Note: the PDK is modified. The flow below ran on IHP SG13G2 with a modified .lib file, in which the cells' delays, pin capacitances and power were randomly rescaled. The results are therefore not those of the original IHP SG13G2. The other PDK files (.lef, .gds, wire RC) are unchanged.

[src/rtl/demux_dist.sv]
// Word demultiplexer: explicit-select lane writes or auto frame fill with HOLD/ack handshake.
// Optional macro DEMUX_BITREV_EN writes auto-mode lanes in bit-reversed order.
module demux_dist #(
  parameter int WORD_SIZE = 16,
  parameter int N_OUT     = 4,
  parameter int SEL_W     = 2
) (
  input  logic                       clk,
  input  logic                       rst,
  input  logic                       mode,
  input  logic [SEL_W-1:0]           sel,
  input  logic [WORD_SIZE-1:0]       a,
  input  logic                       in_valid,
  output logic                       in_ready,
  output logic [N_OUT*WORD_SIZE-1:0] out_bus,
  output logic [N_OUT-1:0]           lane_stb,
  output logic                       frame_valid,
  input  logic                       frame_ack
);

  typedef enum logic {FILL = 1'b0, HOLD = 1'b1} state_t;

  state_t               state;
  logic [SEL_W-1:0]     wr_cnt;
  logic [SEL_W-1:0]     auto_idx_p0;
  logic [SEL_W-1:0]     wr_sel_p0;
  logic                 xfer_p0;
  logic [WORD_SIZE-1:0] lane_p1 [N_OUT];

`ifdef DEMUX_BITREV_EN
  function automatic logic [SEL_W-1:0] bit_rev(input logic [SEL_W-1:0] v);
    logic [SEL_W-1:0] r;
    for (int i = 0; i < SEL_W; i++) r[i] = v[SEL_W-1-i];
    return r;
  endfunction

  assign auto_idx_p0 = bit_rev(wr_cnt);
`else
  assign auto_idx_p0 = wr_cnt;
`endif

  // Explicit mode always accepts; auto mode accepts only while filling.
  assign in_ready    = ~rst & (~mode | (state == FILL));
  assign xfer_p0     = in_valid & in_ready;
  assign wr_sel_p0   = mode ? auto_idx_p0 : sel;
  assign frame_valid = mode & (state == HOLD);

  // ---- stage p0 -> p1: lane registers and write strobes
  always_ff @(posedge clk or posedge rst) begin
    if (rst) begin
      for (int k = 0; k < N_OUT; k++) lane_p1[k] <= '0;
      lane_stb <= '0;
    end else begin
      lane_stb <= '0;
      if (xfer_p0) begin
        lane_p1[wr_sel_p0]  <= a;
        lane_stb[wr_sel_p0] <= 1'b1;
      end
    end
  end

  // Explicit mode pins the counter and state, so any mode change starts a fresh frame.
  always_ff @(posedge clk or posedge rst) begin
    if (rst) begin
      state  <= FILL;
      wr_cnt <= '0;
    end else if (!mode) begin
      state  <= FILL;
      wr_cnt <= '0;
    end else begin
      case (state)
        FILL: begin
          if (xfer_p0) begin
            wr_cnt <= wr_cnt + SEL_W'(1);
            if (wr_cnt == SEL_W'(N_OUT - 1)) state <= HOLD;
          end
        end
        HOLD: begin
          if (frame_ack) state <= FILL;
        end
        default: state <= FILL;
      endcase
    end
  end

  for (genvar k = 0; k < N_OUT; k++) begin : g_bus
    assign out_bus[k*WORD_SIZE +: WORD_SIZE] = lane_p1[k];
  end

endmodule
[config.mk]
export PLATFORM = ihp-sg13g2
export DESIGN_NAME = demux_dist
export DESIGN_NICKNAME = d
export VERILOG_FILES = /design/src/rtl/demux_dist.sv
export SDC_FILE = /design/constraint.sdc
export NUM_CORES = 1
export LEC_CHECK = 0
export BUFFER_PORTS_ARGS = -buffer_cell sg13g2_buf_4
export CAP_MARGIN = 20
export CORE_ASPECT_RATIO = 1.4
export CORE_UTILIZATION = 30
export CTS_CLUSTER_SIZE = 7
export DETAILED_ROUTE_END_ITERATION = 16
export LIB_FILES = /design/modified/sg13g2_stdcell_typ_1p20V_25C.lib
export PLACE_DENSITY = 0.48
export SETUP_SLACK_MARGIN = 0.05
export SYNTH_ARGS = -nofsm -noshare
export SYNTH_HDL_FRONTEND = slang
export SYNTH_SLANG_ARGS = --single-unit
[constraint.sdc]
create_clock -name clk -period 4.9 [get_ports clk]
set_clock_uncertainty 0.15 [all_clocks]
set_input_delay 0.245 -clock clk [delete_from_list [all_inputs] [get_ports clk]]
set_output_delay 0.245 -clock clk [all_outputs]
set_load 0.02 [all_outputs]
[ihp-sg13g2_excerpts/config.mk]
# Excerpt of ihp-sg13g2/config.mk
# A value set with ?= is a default, which the design's own settings replace.
export DONT_USE_CELLS += \
sg13g2_lgcp_1 \
sg13g2_sighold \
sg13g2_slgcp_1 \
sg13g2_dfrbp_2
export IO_PLACER_V ?= Metal2
export IO_PLACER_H ?= Metal3
export MIN_ROUTING_LAYER    ?= Metal2
export MAX_ROUTING_LAYER    ?= Metal5
[ihp-sg13g2_excerpts/tech.lef]
# Excerpt of ihp-sg13g2/lef/sg13g2_tech.lef
LAYER Metal1
  TYPE ROUTING ;
  DIRECTION HORIZONTAL ;
  PITCH 0.42 ;
  WIDTH 0.16 ;
END Metal1
LAYER Metal2
  TYPE ROUTING ;
  DIRECTION VERTICAL ;
  PITCH 0.48 ;
  WIDTH 0.20 ;
END Metal2
LAYER Metal3
  TYPE ROUTING ;
  DIRECTION HORIZONTAL ;
  PITCH 0.42 ;
  WIDTH 0.20 ;
END Metal3
LAYER Metal4
  TYPE ROUTING ;
  DIRECTION VERTICAL ;
  PITCH 0.48 ;
  WIDTH 0.20 ;
END Metal4
LAYER Metal5
  TYPE ROUTING ;
  DIRECTION HORIZONTAL ;
  PITCH 0.42 ;
  WIDTH 0.20 ;
END Metal5
# Excerpt of ihp-sg13g2/lef/sg13g2_stdcell.lef
SITE CoreSite
  CLASS CORE ;
  SIZE 0.48 BY 3.78 ;
END CoreSite
[ihp-sg13g2_excerpts/setRC.tcl]
# Excerpt of ihp-sg13g2/setRC.tcl
# Resistance in kohm and capacitance in pF, per um of wire. Final timing uses extracted values instead.
set_layer_rc -layer Metal2 -resistance 2.53519E-03 -capacitance 1.69121E-04
set_layer_rc -layer Metal3 -resistance 1.54329E-03 -capacitance 1.82832E-04
set_layer_rc -layer Metal4 -resistance 6.31424E-04 -capacitance 1.66454E-04
set_layer_rc -layer Metal5 -resistance 6.84051E-04 -capacitance 8.57431E-05
set_wire_rc -signal -resistance 2.07259E-03 -capacitance 1.73072E-04
set_wire_rc -clock -resistance 2.48603E-03 -capacitance 1.44812E-04
[ihp-sg13g2_excerpts/modified/cells.lib]
/* Modified .lib (not the original IHP SG13G2 values) */
/* Excerpt of the modified library that the flow read. It holds, for a selection of cell families,
   the type with the most total area after synthesis of the first run. Some cells of the worst setup
   path after layout of the first run are included. Delay tables are given for some arcs of that
   path, cut to the rows and columns near its slews and loads. Of an arc's conditions, only those
   that set its delay on the path are kept. Further tables are examples, with their first few index
   points only. Other cells, attributes and tables are omitted. */
/* /design/modified/sg13g2_stdcell_typ_1p20V_25C.lib (modified) */
library (sg13g2_stdcell_typ_1p20V_25C) {
  delay_model : table_lookup;
  capacitive_load_unit (1,pf);
  leakage_power_unit : "1pW";
  time_unit : "1ns";
  voltage_unit : "1V";
  nom_voltage : 1.2;
  power_lut_template (POWER_7x7ds1) {
    variable_1 : input_transition_time;
    variable_2 : total_output_net_capacitance;
  }
  lu_table_template (TIMING_DELAY_7x7ds1) {
    variable_1 : input_net_transition;
    variable_2 : total_output_net_capacitance;
  }
  power_lut_template (passive_POWER_7x1ds1) {
    variable_1 : input_transition_time;
  }
  cell (sg13g2_and2_1) {
    area : 9.072;
    cell_leakage_power : 187.15;
    pin (X) {
      direction : "output";
      function : "(A*B)";
      max_capacitance : 0.3;
      timing () {
        related_pin : "A";
        timing_sense : positive_unate;
        timing_type : combinational;
        cell_rise (TIMING_DELAY_7x7ds1) {
          index_1 ("0.0186, 0.0966, 0.174");
          index_2 ("0.001, 0.0234, 0.039");
          values ( \
            "0.0470712, 0.0959082, 0.126937", \
            "0.0699259, 0.119454, 0.150429", \
            "0.0849238, 0.135038, 0.166174" \
          );
        }
      }
    }
    pin (A) {
      direction : "input";
      capacitance : 0.0022883;
    }
    pin (B) {
      direction : "input";
      capacitance : 0.00228251;
    }
  }
  cell (sg13g2_buf_1) {
    area : 7.2576;
    pin (X) {
      direction : "output";
      function : "A";
      max_capacitance : 0.3;
      timing () {
        related_pin : "A";
        timing_sense : positive_unate;
        timing_type : combinational;
        cell_rise (TIMING_DELAY_7x7ds1) {
          index_1 ("0.0966, 0.174, 0.3294, 0.6408");
          index_2 ("0.039, 0.0648");
          values ( \
            "0.196733, 0.269984", \
            "0.21863, 0.292005", \
            "0.25111, 0.324153", \
            "0.297959, 0.37091" \
          );
        }
      }
    }
    pin (A) {
      direction : "input";
      capacitance : 0.00239919;
    }
  }
  cell (sg13g2_buf_4) {
    area : 14.5152;
    pin (X) {
      direction : "output";
      function : "A";
      max_capacitance : 1.2;
      timing () {
        related_pin : "A";
        timing_sense : positive_unate;
        timing_type : combinational;
        cell_rise (TIMING_DELAY_7x7ds1) {
          index_1 ("0.0186, 0.0966");
          index_2 ("0.001, 0.0936, 0.156");
          values ( \
            "0.07228, 0.149401, 0.194304", \
            "0.114813, 0.193141, 0.23781" \
          );
        }
      }
    }
    pin (A) {
      direction : "input";
      capacitance : 0.00392428;
    }
  }
  cell (sg13g2_buf_8) {
    area : 23.5872;
    cell_leakage_power : 948.985;
    pin (X) {
      direction : "output";
      function : "A";
      max_capacitance : 2.4;
      internal_power () {
        related_pin : "A";
        rise_power (POWER_7x7ds1) {
          index_1 ("0.0186, 0.0966");
          index_2 ("0.001, 0.1872");
          values ( \
            "0.0295248, 0.0329015", \
            "0.0289432, 0.0312798" \
          );
        }
      }
    }
    pin (A) {
      direction : "input";
      capacitance : 0.00907973;
    }
  }
  cell (sg13g2_dfrbpq_1) {
    area : 48.9888;
    cell_leakage_power : 1097.61;
    pin (Q) {
      direction : "output";
      function : "IQ";
      max_capacitance : 0.3;
      timing () {
        related_pin : "CLK";
        timing_sense : non_unate;
        timing_type : rising_edge;
        cell_rise (TIMING_DELAY_7x7ds1) {
          index_1 ("0.0186, 0.0966");
          index_2 ("0.001, 0.0234, 0.039");
          values ( \
            "0.109418, 0.155089, 0.18541", \
            "0.135718, 0.181791, 0.212194" \
          );
        }
      }
    }
    pin (CLK) {
      direction : "input";
      capacitance : 0.00299125;
      internal_power () {
        rise_power (passive_POWER_7x1ds1) {
          index_1 ("0.0186, 0.0966");
          values ( \
            "0.00972118, 0.00938124" \
          );
        }
      }
    }
    pin (D) {
      direction : "input";
      capacitance : 0.00153319;
    }
    pin (RESET_B) {
      direction : "input";
      capacitance : 0.00549359;
    }
    ff (IQ,IQN) {
      clear : "RESET_B'";
      clocked_on : "CLK";
      next_state : "D";
    }
  }
  cell (sg13g2_dlygate4sd3_1) {
    area : 16.3296;
    pin (X) {
      direction : "output";
      function : "A";
      max_capacitance : 0.3;
      timing () {
        related_pin : "A";
        timing_sense : positive_unate;
        timing_type : combinational;
        cell_rise (TIMING_DELAY_7x7ds1) {
          index_1 ("0.0186, 0.0966, 0.174");
          index_2 ("0.001, 0.0234, 0.039");
          values ( \
            "0.351952, 0.431414, 0.477154", \
            "0.393382, 0.472883, 0.51854", \
            "0.423987, 0.503404, 0.54926" \
          );
        }
      }
    }
    pin (A) {
      direction : "input";
      capacitance : 0.00159186;
    }
  }
  cell (sg13g2_inv_1) {
    area : 5.4432;
    cell_leakage_power : 90.7246;
    pin (Y) {
      direction : "output";
      function : "!(A)";
      max_capacitance : 0.3;
      timing () {
        related_pin : "A";
        timing_sense : negative_unate;
        timing_type : combinational;
        cell_rise (TIMING_DELAY_7x7ds1) {
          index_1 ("0.0186, 0.0966, 0.174");
          index_2 ("0.001, 0.0234");
          values ( \
            "0.0213873, 0.0882928", \
            "0.0414267, 0.132474", \
            "0.0514377, 0.167471" \
          );
        }
      }
    }
    pin (A) {
      direction : "input";
      capacitance : 0.00263805;
    }
  }
  cell (sg13g2_mux2_1) {
    area : 18.144;
    cell_leakage_power : 391.679;
    pin (X) {
      direction : "output";
      function : "(!S*A0)+(S*A1)";
      max_capacitance : 0.3;
      timing () {
        related_pin : "S";
        timing_sense : negative_unate;
        timing_type : combinational;
        when : "(A0 * !A1)";
        cell_fall (TIMING_DELAY_7x7ds1) {
          index_1 ("0.0186, 0.0966, 0.174, 0.3294");
          index_2 ("0.001, 0.0234, 0.039");
          values ( \
            "0.127518, 0.188309, 0.221546", \
            "0.158233, 0.218957, 0.252306", \
            "0.177805, 0.238421, 0.271907", \
            "0.205879, 0.266582, 0.299976" \
          );
        }
      }
      internal_power () {
        related_pin : "S";
        rise_power (POWER_7x7ds1) {
          index_1 ("0.0186, 0.0966");
          index_2 ("0.001, 0.0234");
          values ( \
            "0.00553683, 0.005769", \
            "0.00548111, 0.00570151" \
          );
        }
      }
    }
    pin (A0) {
      direction : "input";
      capacitance : 0.00278055;
    }
    pin (A1) {
      direction : "input";
      capacitance : 0.00288461;
    }
    pin (S) {
      direction : "input";
      capacitance : 0.00505031;
    }
  }
  cell (sg13g2_nand2b_1) {
    area : 9.072;
    cell_leakage_power : 205.789;
    pin (Y) {
      direction : "output";
      function : "!(!A_N*B)";
      max_capacitance : 0.3;
      timing () {
        related_pin : "A_N";
        timing_sense : positive_unate;
        timing_type : combinational;
        cell_rise (TIMING_DELAY_7x7ds1) {
          index_1 ("0.0186, 0.0966");
          index_2 ("0.001, 0.0234, 0.039");
          values ( \
            "0.0536526, 0.12109, 0.165917", \
            "0.0880043, 0.15603, 0.201049" \
          );
        }
      }
      timing () {
        related_pin : "B";
        timing_sense : negative_unate;
        timing_type : combinational;
        cell_rise (TIMING_DELAY_7x7ds1) {
          index_1 ("0.0186, 0.0966");
          index_2 ("0.001, 0.0234, 0.039");
          values ( \
            "0.0269414, 0.0932018, 0.137928", \
            "0.0539094, 0.137843, 0.183681" \
          );
        }
      }
    }
    pin (A_N) {
      direction : "input";
      capacitance : 0.00284757;
    }
    pin (B) {
      direction : "input";
      capacitance : 0.00384222;
    }
  }
  cell (sg13g2_nor2_1) {
    area : 7.2576;
    cell_leakage_power : 192.383;
    pin (Y) {
      direction : "output";
      function : "!(A+B)";
      max_capacitance : 0.3;
      timing () {
        related_pin : "A";
        timing_sense : negative_unate;
        timing_type : combinational;
        cell_rise (TIMING_DELAY_7x7ds1) {
          index_1 ("0.0186, 0.0966, 0.174");
          index_2 ("0.001, 0.0234, 0.039");
          values ( \
            "0.029783, 0.122771, 0.186514", \
            "0.0465835, 0.144868, 0.208826", \
            "0.0557123, 0.164149, 0.228922" \
          );
        }
      }
    }
    pin (A) {
      direction : "input";
      capacitance : 0.00349678;
    }
    pin (B) {
      direction : "input";
      capacitance : 0.00335692;
    }
  }
  cell (sg13g2_o21ai_1) {
    area : 9.072;
    cell_leakage_power : 189.96;
    pin (Y) {
      direction : "output";
      function : "!((A1+A2)*B1)";
      max_capacitance : 0.3;
      timing () {
        related_pin : "A1";
        timing_sense : negative_unate;
        timing_type : combinational;
        cell_rise (TIMING_DELAY_7x7ds1) {
          index_1 ("0.0186, 0.0966");
          index_2 ("0.001, 0.0234");
          values ( \
            "0.0574837, 0.192319", \
            "0.0819995, 0.220188" \
          );
        }
      }
    }
    pin (A1) {
      direction : "input";
      capacitance : 0.0043493;
    }
    pin (A2) {
      direction : "input";
      capacitance : 0.00430937;
    }
    pin (B1) {
      direction : "input";
      capacitance : 0.00414042;
    }
  }
  cell (sg13g2_or2_1) {
    area : 9.072;
    cell_leakage_power : 183.832;
    pin (X) {
      direction : "output";
      function : "(A+B)";
      max_capacitance : 0.3;
      timing () {
        related_pin : "A";
        timing_sense : positive_unate;
        timing_type : combinational;
        cell_rise (TIMING_DELAY_7x7ds1) {
          index_1 ("0.0186, 0.0966, 0.174");
          index_2 ("0.001, 0.0234, 0.039");
          values ( \
            "0.0636944, 0.138245, 0.187325", \
            "0.105689, 0.180832, 0.229971", \
            "0.132772, 0.208896, 0.257989" \
          );
        }
      }
    }
    pin (A) {
      direction : "input";
      capacitance : 0.00278969;
    }
    pin (B) {
      direction : "input";
      capacitance : 0.00259575;
    }
  }
  cell (sg13g2_xnor2_1) {
    area : 14.5152;
    cell_leakage_power : 301.889;
    pin (Y) {
      direction : "output";
      function : "!(A^B)";
      max_capacitance : 0.3;
      timing () {
        related_pin : "A";
        timing_sense : non_unate;
        timing_type : combinational;
        cell_rise (TIMING_DELAY_7x7ds1) {
          index_1 ("0.0186, 0.0966");
          index_2 ("0.001, 0.0234");
          values ( \
            "0.056028, 0.192007", \
            "0.0843959, 0.22514" \
          );
        }
      }
    }
    pin (A) {
      direction : "input";
      capacitance : 0.00584666;
    }
    pin (B) {
      direction : "input";
      capacitance : 0.00529184;
    }
  }
}
# results with the modified .lib
Word level (Yosys, flattened, before mapping)
Cells that the tools add are included.

Add/subtract/negate cells: 1. Magnitude comparators: 4. Equality and inequality tests: 3. Mux-type cells: 15. Bitwise operators: 8. Reductions and logical operators: 3.

Operator list (count): $bwmux 64 (1); $demux 16 s2 (1); $mux 16 (1); $mux 2 (4); $mux 1 (5); $mux 4 (1); $and 1x1->1 (3); $ge 3x3->1 const B (1); $lt 2x3->1 const B (1); $lt 3x1->1 const B (1); $not 1->1 (3); $not 2->3 (1); $add 2x1->2 const B (1); $demux 1 s2 (1); $eq 2x2->1 const B (1); $ge 2x1->1 const B (1); $logic_and 1x1->1 (2); $ne 2x1->1 const B (1); $ne 2x2->1 const B (1); $pmux 1 s2 (1); $reduce_and 2->1 (1); $or 1x1->1 (1).

Register bits after elaboration: 71. Input bits: 23.

Logic depth before layout (Yosys ltp)
Gate-level depths: netlist of the first run.

Word-level depth: 7. Mapped depth: 6.

Least setup slack after synthesis of the first run
No wires, ideal clock.

Path kind: input to register. From: in mode. To: reg lane_p1, in the netlist out_bus[1]. Data arrival time: 0.913 ns. Data required time: 4.665 ns. Path slack: 3.752 ns. Cell stages on the path: 6. Path through: mux2_1 -> nor2_1 -> nor2b_1 -> buf_2 -> buf_8 -> mux2_1.

Cells in the longest elaborated chain, start to end: 7. Elaborated cells on any way between the ends: 12. Those cells by class: order compare: 2; mux: 4; bitwise: 5; reduce/logical: 1.

RTL lines: from (decl) (RTL line 10) `input logic mode,`; $mux 2 (RTL line 45) `assign wr_sel_p0 = mode ? auto_idx_p0 : sel;`; $not 2->3 (not written as such) (RTL line 56) `lane_p1[wr_sel_p0] <= a;`; $ge 3x3->1 (not written as such) / $lt 3x1->1 (equally long branches) (RTL line 56); $logic_and 1x1->1 (not written as such) (RTL line 56); $mux 16 (not written as such) (RTL line 56); $demux 16 s2 (RTL line 56); $bwmux 64 (RTL line 56); to (signal, indexed assignment) (RTL line 56); to (decl) (RTL line 28) `logic [WORD_SIZE-1:0] lane_p1 [N_OUT];`.

Parallel ways exist; a longest one is shown, timed or not. A chain may end at the register's enable or synchronous reset.

Final worst setup path of the first run
From: in mode. To: reg lane_p1, in the netlist out_bus[60].

The elaborated chain is that of the path after synthesis.

The excerpt's cells in the synthesized netlist of the first run
Cells by type: dfrbpq_1 (count 71, area 3478.2 µm²); mux2_1 (count 58, area 1052.4 µm²); buf_8 (count 3, area 70.8 µm²); nand2b_1 (count 5, area 45.4 µm²); buf_4 (count 3, area 43.5 µm²); nor2_1 (count 6, area 43.5 µm²); xnor2_1 (count 2, area 29.0 µm²); inv_1 (count 5, area 27.2 µm²); o21ai_1 (count 3, area 27.2 µm²); and2_1 (count 2, area 18.1 µm²); or2_1 (count 1, area 9.1 µm²); other types (7) (count 13, area 203.2 µm²); total (count 172, area 5047.7 µm²).

Slew, load and delay along the final worst setup path of the first run
With extracted wires. A load is pins plus wire; the timer also models wire resistance, so a delay can differ from the table's value at that load.

Path kind: input to register. Arrival at the input port: 0.2450 ns.

Arcs: dlygate4sd3_1 (arc A->X, transitions rise->rise, wire delay to the input 0.0000 ns, slew at the input 0.0000 ns, fanout 1, output load 0.0066 pF, cell delay 0.3618 ns, output arrival 0.6068 ns); buf_4 (arc A->X, transitions rise->rise, wire delay to the input 0.0001 ns, slew at the input 0.0478 ns, fanout 6, output load 0.0272 pF, cell delay 0.1100 ns, output arrival 0.7169 ns); mux2_1 (arc S->X, transitions rise->fall, wire delay to the input 0.0004 ns, slew at the input 0.0443 ns, fanout 2, output load 0.0081 pF, cell delay 0.1568 ns, output arrival 0.8740 ns); nand2b_1 (arc B->Y, transitions fall->rise, wire delay to the input 0.0001 ns, slew at the input 0.0444 ns, fanout 2, output load 0.0076 pF, cell delay 0.0569 ns, output arrival 0.9310 ns); nand2b_1 (arc A_N->Y, transitions rise->rise, wire delay to the input 0.0000 ns, slew at the input 0.0492 ns, fanout 3, output load 0.0184 pF, cell delay 0.1196 ns, output arrival 1.0506 ns); buf_1 (arc A->X, transitions rise->rise, wire delay to the input 0.0003 ns, slew at the input 0.0975 ns, fanout 8, output load 0.0534 pF, cell delay 0.2367 ns, output arrival 1.2876 ns); buf_1 (arc A->X, transitions rise->rise, wire delay to the input 0.0020 ns, slew at the input 0.2264 ns, fanout 8, output load 0.0575 pF, cell delay 0.2812 ns, output arrival 1.5708 ns); mux2_1 (arc S->X, transitions rise->fall, wire delay to the input 0.0012 ns, slew at the input 0.2437 ns, fanout 1, output load 0.0040 pF, cell delay 0.1986 ns, output arrival 1.7707 ns).

Data arrival time: 1.7707 ns. Data required time: 4.9805 ns. Path slack: 3.2098 ns.

# results with the modified .lib
==> metrics.cfg, run 1 <==
[run_status]
status=finished with violations
violations=max-fanout violations

[global_route]
grt_pass1_vias=2022
grt_first_pass_wirelength_mm=16.2
gr-total-overflow=0
grt_max_degree=17
antenna_found_initial=0
grtUsageTotal=0.0565

[clock_tree]
cts_made_buffers=17
postCtsSetupRepairBufs=0
cts_tree=built
cts_sinks=71
htree_levels=4
worstSkewPairLatency_ps=300
post_cts_resized=0
path_clk_slew_ps=30
ctsLongestPathBuffers=2
cts_root_buf=buf_8

[timing]
fmaxAchievable_ghz=0.592
period_share=0.345
slew_headroom=0.885
rsz0062_at_grt=no
post-route-min-period_ps=1690
finalSetupViolCount=0
tns_ps=0
drv_fanout=1
finalMaxSlewViolations=0
max_slew.worst_pin.slew_ps=288
hold_violations=0

[placement]
dp_cells=275
gp_congestion=0.550
dp_hpwl_mm=8.10
port-buffer-count=92
placed_area_sq_um=6390

[route]
wl_per_cell_microns=33.2
ant_nets=0
drc=0
first_iter_violations=81
route.metal3.wl_mm=5.13
wl_metal2_mm=5.43
viasPerCell=5.33
wl_metal4_microns=0
firstDrtPassIters=3
wl_mm=10.6
vias=1695

[worst_setup_path]
worstSetupEndpointType=register
cp_max_fo=8
worstPathArrival_ps=1770
reg2reg_setup_slack_ps=3440
r2r_start=state$_DFF_PP0_
start_kind=input port
worstSetupPathType=in2reg
required_ps=4980
cp-startpoint=mode

[logic_synthesis]
synth_cells=172
synth-seq-cells=71
syn_area_per_cell_sq_um=29.3
netlist_area_sq_um=5050
synth_area_leaders=dfrbpq_1 (69%), mux2_1 (21%), mux2_2 (2.8%)
syn_nets=195
netlist.area_leader.share=0.689
ys_seq_area_frac=0.689
yosysUniqueCellTypes=18
synth_top_cell_by_area=dfrbpq_1
ys_warn_count=1

[job]
drv_cap=0

[floorplan]
rows=40
taps=0
core_sq_um=16500
start_util=0.306
ios=93
die-area_sq_um=27300
die-height_microns=188
die_x_microns=145

[min_path]
holdCritPathClass=in2reg
holdCritStartpoint=frame_ack

[cells_and_area]
regArea_sq_um=3480
final_layout_size_suffix_gt1_frac=0.399
area.growth.synth_to_final_pct=48.6
final_util=0.455
antennaDiodeCount=0
final_cell_area_sq_um=7500
nFillCells=918
fin_cells=318
fin_nets=334
multiInputGateArea_sq_um=1420

[power]
peakVddDrop_v=0.00301
power.density_nw_per_um2=247
power_leakage_nw=949

layer usage:
layer   global-route usage  share of wire  vias to the layer above
Metal1                   -              -                      946
Metal2               0.133           0.51                      749
Metal3              0.0973           0.49                        0
Metal4                   0              0                        0
Metal5                   0              0                        -
timing repair:
action,4_1_cts,5_1_grt
setup endpoints to repair,0,0
endpoints found under the hold margin,67,0
hold buffers,17,0
stage by stage:
stage / hold WS, ps / worst slack [ps] / total power, mW
floorplan: 91.2 / 3050 / 1.04
global placement: 88.3 / 3250 / 1.23
detailed placement: 88.8 / 3240 / 1.23
CTS: 12.2 / 3190 / 1.88
global route: 24.6 / 3100 / 1.93
finish: 30.1 / 3210 / 1.85
report_power, final:
group | total (mW) | switching [mW] | internal (mW)
clock | 0.627 | 0.207 | 0.419
sequential | 0.906 | 0.0555 | 0.850
combinational | 0.321 | 0.160 | 0.161
total | 1.85 | 0.422 | 1.43
registers in the layout, summed over array words and instances, names as in the netlist:
signal	cells
lane_stb	4
out_bus	64
state	1
auto_idx_p0	2
cell usage in the layout (no fill, tap or decap):
cell,n
mux2_1,58
buf_2,9
and2_1,2
o21ai_1,3
nand2b_2,1
buf_16,16
nor2b_1,1
dfrbpq_1,71
or2_1,1
buf_4,92
nor2_1,6
inv_1,5
nand2_1,1
mux2_2,7
buf_1,18
xnor2_1,2
nand2b_1,5
nand2_2,1
dlygate4sd3_1,17
nand3b_1,1
buf_8,1
path summary, 6_finish.rpt:
check	endpoint	cells past startpoint
worst max-delay path	out_bus[60]$_DFFE_PP0P_	8
worst min register to register	out_bus[10]$_DFFE_PP0P_	1
worst max register to register	out_bus[60]$_DFFE_PP0P_	6
min in group asynchronous	state$_DFF_PP0_	2
worst min-delay path	state$_DFF_PP0_	4
max in group asynchronous	out_bus[56]$_DFFE_PP0P_	5
layout make-up:
class	count	share of cell area
Clock buffer	26	0.111
Inverter	5	0.00363
Sequential cell	71	0.464
Multi-Input combinational cell	89	0.189
Timing Repair Buffer	127	0.233
synthesized netlist by cell type:
library cell and number:
dfrbpq_1 71, mux2_1 58, mux2_2 7, nor2_1 6, inv_1 5, nand2b_1 5, buf_4 3, buf_8 3
o21ai_1 3, and2_1 2, xnor2_1 2, buf_2 1, nand2_1 1, nand2_2 1, nand2b_2 1, nand3b_1 1
nor2b_1 1, or2_1 1
cells by family (layout without fill, tap and decap cells):
kind of cell / after synthesis / after routing / share of synthesized area
multiplexers: 65 / 65 / 0.236
XOR/XNOR: 2 / 2 / 0.00575
AND/OR/NAND/NOR: 19 / 19 / 0.0338
buffers and inverters: 12 / 158 / 0.0298
flip-flops: 71 / 71 / 0.689
AO/OA/AOI/OAI: 3 / 3 / 0.00539
worst max-delay path, stage by stage:
cell and delay [ps]:
dlygate4sd3_1 360, buf_4 110, mux2_1 160, nand2b_1 60
nand2b_1 120, buf_1 240, buf_1 280, mux2_1 200
(Power assumes the default switching activity.)
==> run 2: changes to the inputs <==
clock period = 1.7 ns   (was 4.9 ns; I/O delays follow)
# results with the modified .lib
==> metrics.cfg, run 2 (same netlist as run 1, synthesis figures left out) <==
[run_status]
status=finished with violations
violations=max-fanout violations

[floorplan]
die-area_sq_um=27300  ; unchanged
taps=0  ; unchanged
rows=40  ; unchanged
die_x_microns=145  ; unchanged
start_util=0.306  ; unchanged
die-height_microns=188  ; unchanged
core_sq_um=16500  ; unchanged
ios=93  ; unchanged

[worst_setup_path]
path_cells=dlygate4sd3_1, buf_4, mux2_1, nor2_1, nor2b_1, buf_2, mux2_1
crit_path_frequent_cell=mux2_1
cp_slowest_stage_delay_ps=360  ; about the same
required_ps=1770  ; -3210 ps
slowest_stage=dlygate4sd3_1
worstSetupPathType=in2reg
worstSetupEndpointType=register
start_kind=input port
cp_max_fo=8  ; unchanged
worstPathArrival_ps=1440  ; -330 ps

[power]
peakVddDrop_v=0.00764  ; +150%
switching_share=0.228  ; +0.000603
p_switching_mw=1.22  ; +190%
clockPowerShare=0.339  ; about the same
power.density_nw_per_um2=705  ; +190%
seq_power_share=0.489  ; about the same
power_leakage_nw=942  ; -0.72%
combinationalPowerShare=0.172  ; about the same
power.internal_mw=4.13  ; +190%

[timing]
post-route-min-period_ps=1360
hold_violations=0  ; unchanged
slew_headroom=0.883  ; -0.00182
period_share=0.802
max_slew.worst_pin.slew_ps=293  ; +4.55 ps
finalMaxSlewViolations=0  ; unchanged
finalSetupViolCount=0  ; unchanged
tns_ps=0  ; unchanged
fin_ws_ps=336  ; -2870 ps
fmaxAchievable_ghz=0.733
rsz0062_at_grt=no
drv_fanout=1  ; unchanged

[clock_tree]
cts_root_buf=buf_8
cts_sinks=71  ; unchanged
worstSkewPairLatency_ps=300  ; about the same
ctsLongestPathBuffers=2  ; unchanged
path_clk_slew_ps=30  ; about the same
htree_levels=4  ; unchanged
cts_tree=built
postCtsSetupRepairBufs=0  ; unchanged
cts_made_buffers=17  ; unchanged

[min_path]
holdCritPathClass=in2reg

[placement]
dp_hpwl_mm=7.93  ; -2.1%
gp_congestion=0.549  ; -0.24%
place_ws_ps=368  ; -2870 ps
port-buffer-count=92  ; unchanged

[cells_and_area]
final_common_cell=buf_4
area.growth.synth_to_final_pct=50.3
antennaDiodeCount=0  ; unchanged
final_cell_mix=buf_4 (93), dfrbpq_1 (71), mux2_1 (58), dlygate4sd3_1 (21)
fin_nets=339  ; +1.5%
largest_reg_flops=64  ; unchanged
final_layout_size_suffix_gt1_frac=0.406  ; +0.00620

[route]
ant_nets=0  ; unchanged
firstDrtPassIters=3  ; unchanged
route.metal3.wl_mm=5.14  ; +0.14%
wl_metal4_microns=0  ; unchanged
first_iter_violations=62  ; -23%
drc=0  ; unchanged
wl_per_cell_microns=31.7  ; -4.5%
viasPerCell=5.36  ; +0.48%
wl_mm=10.2  ; -3.0%
wl_metal2_mm=5.11  ; -5.9%
vias=1730  ; +2.1%

[global_route]
grt_pass1_vias=2013  ; -0.45%
antenna_found_initial=0  ; unchanged
grtUsageTotal=0.0531  ; -0.00341
grt_first_pass_wirelength_mm=15.5  ; -4.3%
gr-total-overflow=0  ; unchanged
grt_max_degree=17  ; unchanged

[job]
drv_cap=0  ; unchanged

[run 2: cell types whose count changed in the layout (fill, tap and decap cells not counted)]
cell	before	now
dlygate4sd3_1	17	21
buf_4	92	93
inv_1	5	4
buf_1	18	16
inv_2	0	1
buf_2	9	11
[run 2: repair_timing]
action | CTS | global route
endpoints found under the hold margin | 71 | 0
gates resized for setup | 0 | 0
hold buffers | 21 | 0
[run 2: path summary, 6_finish.rpt]
check,from,end,slack [ps],cells past startpoint
hold / removal,sel[0],out_bus[47]$_DFFE_PP0P_,30,5
min in group asynchronous,rst,state$_DFF_PP0_,280,3
hold reg to reg,out_bus[27]$_DFFE_PP0P_,out_bus[27]$_DFFE_PP0P_,90,1
setup reg to reg,auto_idx_p0[0]$_DFFE_PP0P_,out_bus[2]$_DFFE_PP0P_,480,5
max in group asynchronous,rst,out_bus[17]$_DFFE_PP0P_,640,5
setup / recovery,mode,out_bus[2]$_DFFE_PP0P_,340,7
[run 2: power by group through the flow]
stage	Clock (mW)	Sequential (mW)	Combinational (mW)
after floorplan	0	2.81	0.187
after global placement	0	2.64	0.912
after detailed placement	0	2.64	0.916
after CTS	1.85	2.63	0.941
after global routing	1.93	2.66	0.985
final	1.81	2.61	0.921
[run 2: cell type report]
type                    count  area, sq um
inverters                   5         29.0
repair buffers            132         1830
fillers                   914         8890
clock buffers              26          831
flip-flops and latches     71         3480
multi-input cells          89         1420
[run 2: through the flow]
| step | cells | total power, mW | utilization | hold WS, ps | instance area [sq um] |
|---|---|---|---|---|---|
| global route | 323 | 5.57 | 0.460 | 42.4 | 7580 |
| floorplan | 172 | 2.99 | - | -4.66 | 5050 |
| finish | 323 | 5.35 | 0.460 | 26.8 | 7580 |
| detailed placement | 276 | 3.55 | 0.389 | 80.2 | 6410 |
| global placement | 276 | 3.55 | 0.389 | 79.6 | 6410 |
| CTS | 323 | 5.42 | 0.460 | 12.9 | 7580 |
[run 2: metal layers]
metal	part of all wire	global-route usage
Metal2	0.50	0.122
Metal3	0.50	0.0931
Metal4	0	0
Metal5	0	0
[run 2: critical path, delay by kind of cell]
kind | cells | cell delay [ps]
buffers and inverters | 3 | 710
muxes | 2 | 330
and+or+nand+nor | 2 | 320
==> run 3: changes to the inputs <==
PLACE_DENSITY = 0.5   (was 0.48)
clock period = 1.2 ns   (was 1.7 ns; I/O delays follow)
# results with the modified .lib
==> metrics.cfg, run 3 (same netlist as run 1, synthesis figures left out) <==
[run_status]
status=finished with violations
violations=max-fanout violations

[clock_tree]
ctsLongestPathBuffers=2  ; unchanged
htree_levels=4  ; unchanged
cts_tree=built
cts_made_buffers=17  ; unchanged
path_clk_slew_ps=30  ; about the same
cts_root_buf=buf_8
cts_sinks=71  ; unchanged
worstSkewPairLatency_ps=310  ; about the same

[placement]
port-buffer-count=92  ; unchanged
gp_congestion=0.534  ; -2.6%
dp_hpwl_mm=8.20  ; +3.4%
dp_cells=279  ; +1.1%
place_ws_ps=67.9  ; -301 ps

[job]
drv_cap=0  ; unchanged

[cells_and_area]
fin_cells=330  ; +2.2%
regArea_sq_um=3480  ; unchanged
largest_reg_flops=64  ; unchanged
final_common_cell=buf_4
fin_nets=346  ; +2.1%
final_util=0.474  ; +0.0133
final_layout_size_suffix_gt1_frac=0.452  ; +0.0459
multiInputGateArea_sq_um=1420  ; +0.26%
nFillCells=900  ; -1.5%
antennaDiodeCount=0  ; unchanged
final_cell_mix=buf_4 (97), dfrbpq_1 (71), mux2_1 (58), dlygate4sd3_1 (19)
area.growth.synth_to_final_pct=54.6

[route]
wl_per_cell_microns=32.0  ; +0.77%
route.metal3.wl_mm=5.14  ; about the same
firstDrtPassIters=3  ; unchanged
wl_metal2_mm=5.41  ; +5.9%
first_iter_violations=44  ; -29%
viasPerCell=5.36  ; about the same
vias=1769  ; +2.3%
ant_nets=0  ; unchanged
drc=0  ; unchanged
wl_metal4_microns=0  ; unchanged
wl_mm=10.6  ; +3.0%

[global_route]
gr-total-overflow=0  ; unchanged
antenna_found_initial=0  ; unchanged
grt_first_pass_wirelength_mm=16.1  ; +3.8%
grt_pass1_vias=2111  ; +4.9%
grtUsageTotal=0.0560  ; +0.00290
grt_max_degree=17  ; unchanged

[timing]
fmaxAchievable_ghz=0.921
drv_fanout=1  ; unchanged
tns_ps=0  ; unchanged
period_share=0.905
hold_violations=0  ; unchanged
hold_ws_ps=36.8  ; +9.99 ps
fin_ws_ps=114  ; -221 ps
rsz0062_at_grt=no
finalMaxSlewViolations=0  ; unchanged
finalSetupViolCount=0  ; unchanged
slew_headroom=0.909  ; +0.0261
max_slew.worst_pin.slew_ps=227  ; -65.4 ps
post-route-min-period_ps=1090

[min_path]
holdCritPathClass=in2reg

[power]
p_switching_mw=1.73  ; +42%
peakVddDrop_v=0.00700  ; -8.4%
seq_power_share=0.488  ; about the same
power.internal_mw=5.87  ; +42%
power_leakage_nw=930  ; -1.3%
switching_share=0.227  ; -0.000816
combinationalPowerShare=0.175  ; +0.003
clockPowerShare=0.337  ; -0.002
power.density_nw_per_um2=973  ; +38%

[floorplan]
start_util=0.306  ; unchanged
ios=93  ; unchanged
die-height_microns=188  ; unchanged
rows=40  ; unchanged
core_sq_um=16500  ; unchanged
die-area_sq_um=27300  ; unchanged
die_x_microns=145  ; unchanged
taps=0  ; unchanged

[worst_setup_path]
required_ps=1270  ; -500 ps
worstSetupEndpointType=register
worstPathArrival_ps=1160  ; -280 ps
cp_max_fo=2  ; -6
worstSetupPathType=in2reg
start_kind=input port

## run 3: cell count changes in the layout (fill, tap and decap cells not counted), sizes merged
cell         change
dlygate4sd3      -2
buf              +7
dlygate4sd2      +2
## run 3: cell type report
class,instances,share of cell area
clock buffer,26,0.106
timing repair buffer,139,0.262
inverter,5,0.00372
multi-input combinational,89,0.182
sequential,71,0.446
## run 3: timing repair
| item | CTS | global route |
|---|---|---|
| setup buffers | 0 | 4 |
| hold endpoints to repair | 73 | 0 |
| pin swaps | 0 | 3 |
| resized for setup | 1 | 12 |
| hold buffers | 21 | 0 |
| setup endpoints to repair | 1 | 59 |
## run 3: worst max-delay path: stages
cell,delay [ps]
dlygate4sd3_1,360
buf_4,90
nand3b_1,120
o21ai_1,100
and2_1,70
dlygate4sd3_1,360
## run 3: per-layer routing
metal	up-vias	track usage	part of all wire
Metal1	965	-	-
Metal2	804	0.134	0.51
Metal3	0	0.0945	0.49
Metal4	0	0	0
Metal5	-	0	0
## run 3: stage by stage
step	power, mW	instance area [sq um]
6_report	7.60	7800
5_1_grt	7.90	7800
4_1_cts	7.69	7730
3_5_place_dp	5.06	6550
3_3_place_gp	5.05	6550
2_1_floorplan	4.24	5050
## run 3: power groups by stage
stage / Clock (mW) / Combinational, mW / Sequential [mW]
finish: 2.56 / 1.33 / 3.71
global route: 2.70 / 1.43 / 3.77
CTS: 2.61 / 1.36 / 3.72
detailed placement: 0 / 1.32 / 3.74
global placement: 0 / 1.31 / 3.74
floorplan: 0 / 0.265 / 3.98
## run 3: path summary, 6_finish.rpt
kind                                    startpoint                       to  slack (ps)  cells past startpoint
hold reg to reg            out_bus[18]$_DFFE_PP0P_  out_bus[18]$_DFFE_PP0P_          90                      1
max in group asynchronous                      rst   out_bus[3]$_DFFE_PP0P_         450                      5
setup reg to reg                   state$_DFF_PP0_  out_bus[52]$_DFFE_PP0P_         130                      6
hold / removal                                mode    lane_stb[0]$_DFF_PP0_          40                      6
setup / recovery                          in_valid          state$_DFF_PP0_         110                      6
min in group asynchronous                      rst  out_bus[34]$_DFFE_PP0P_         120                      3
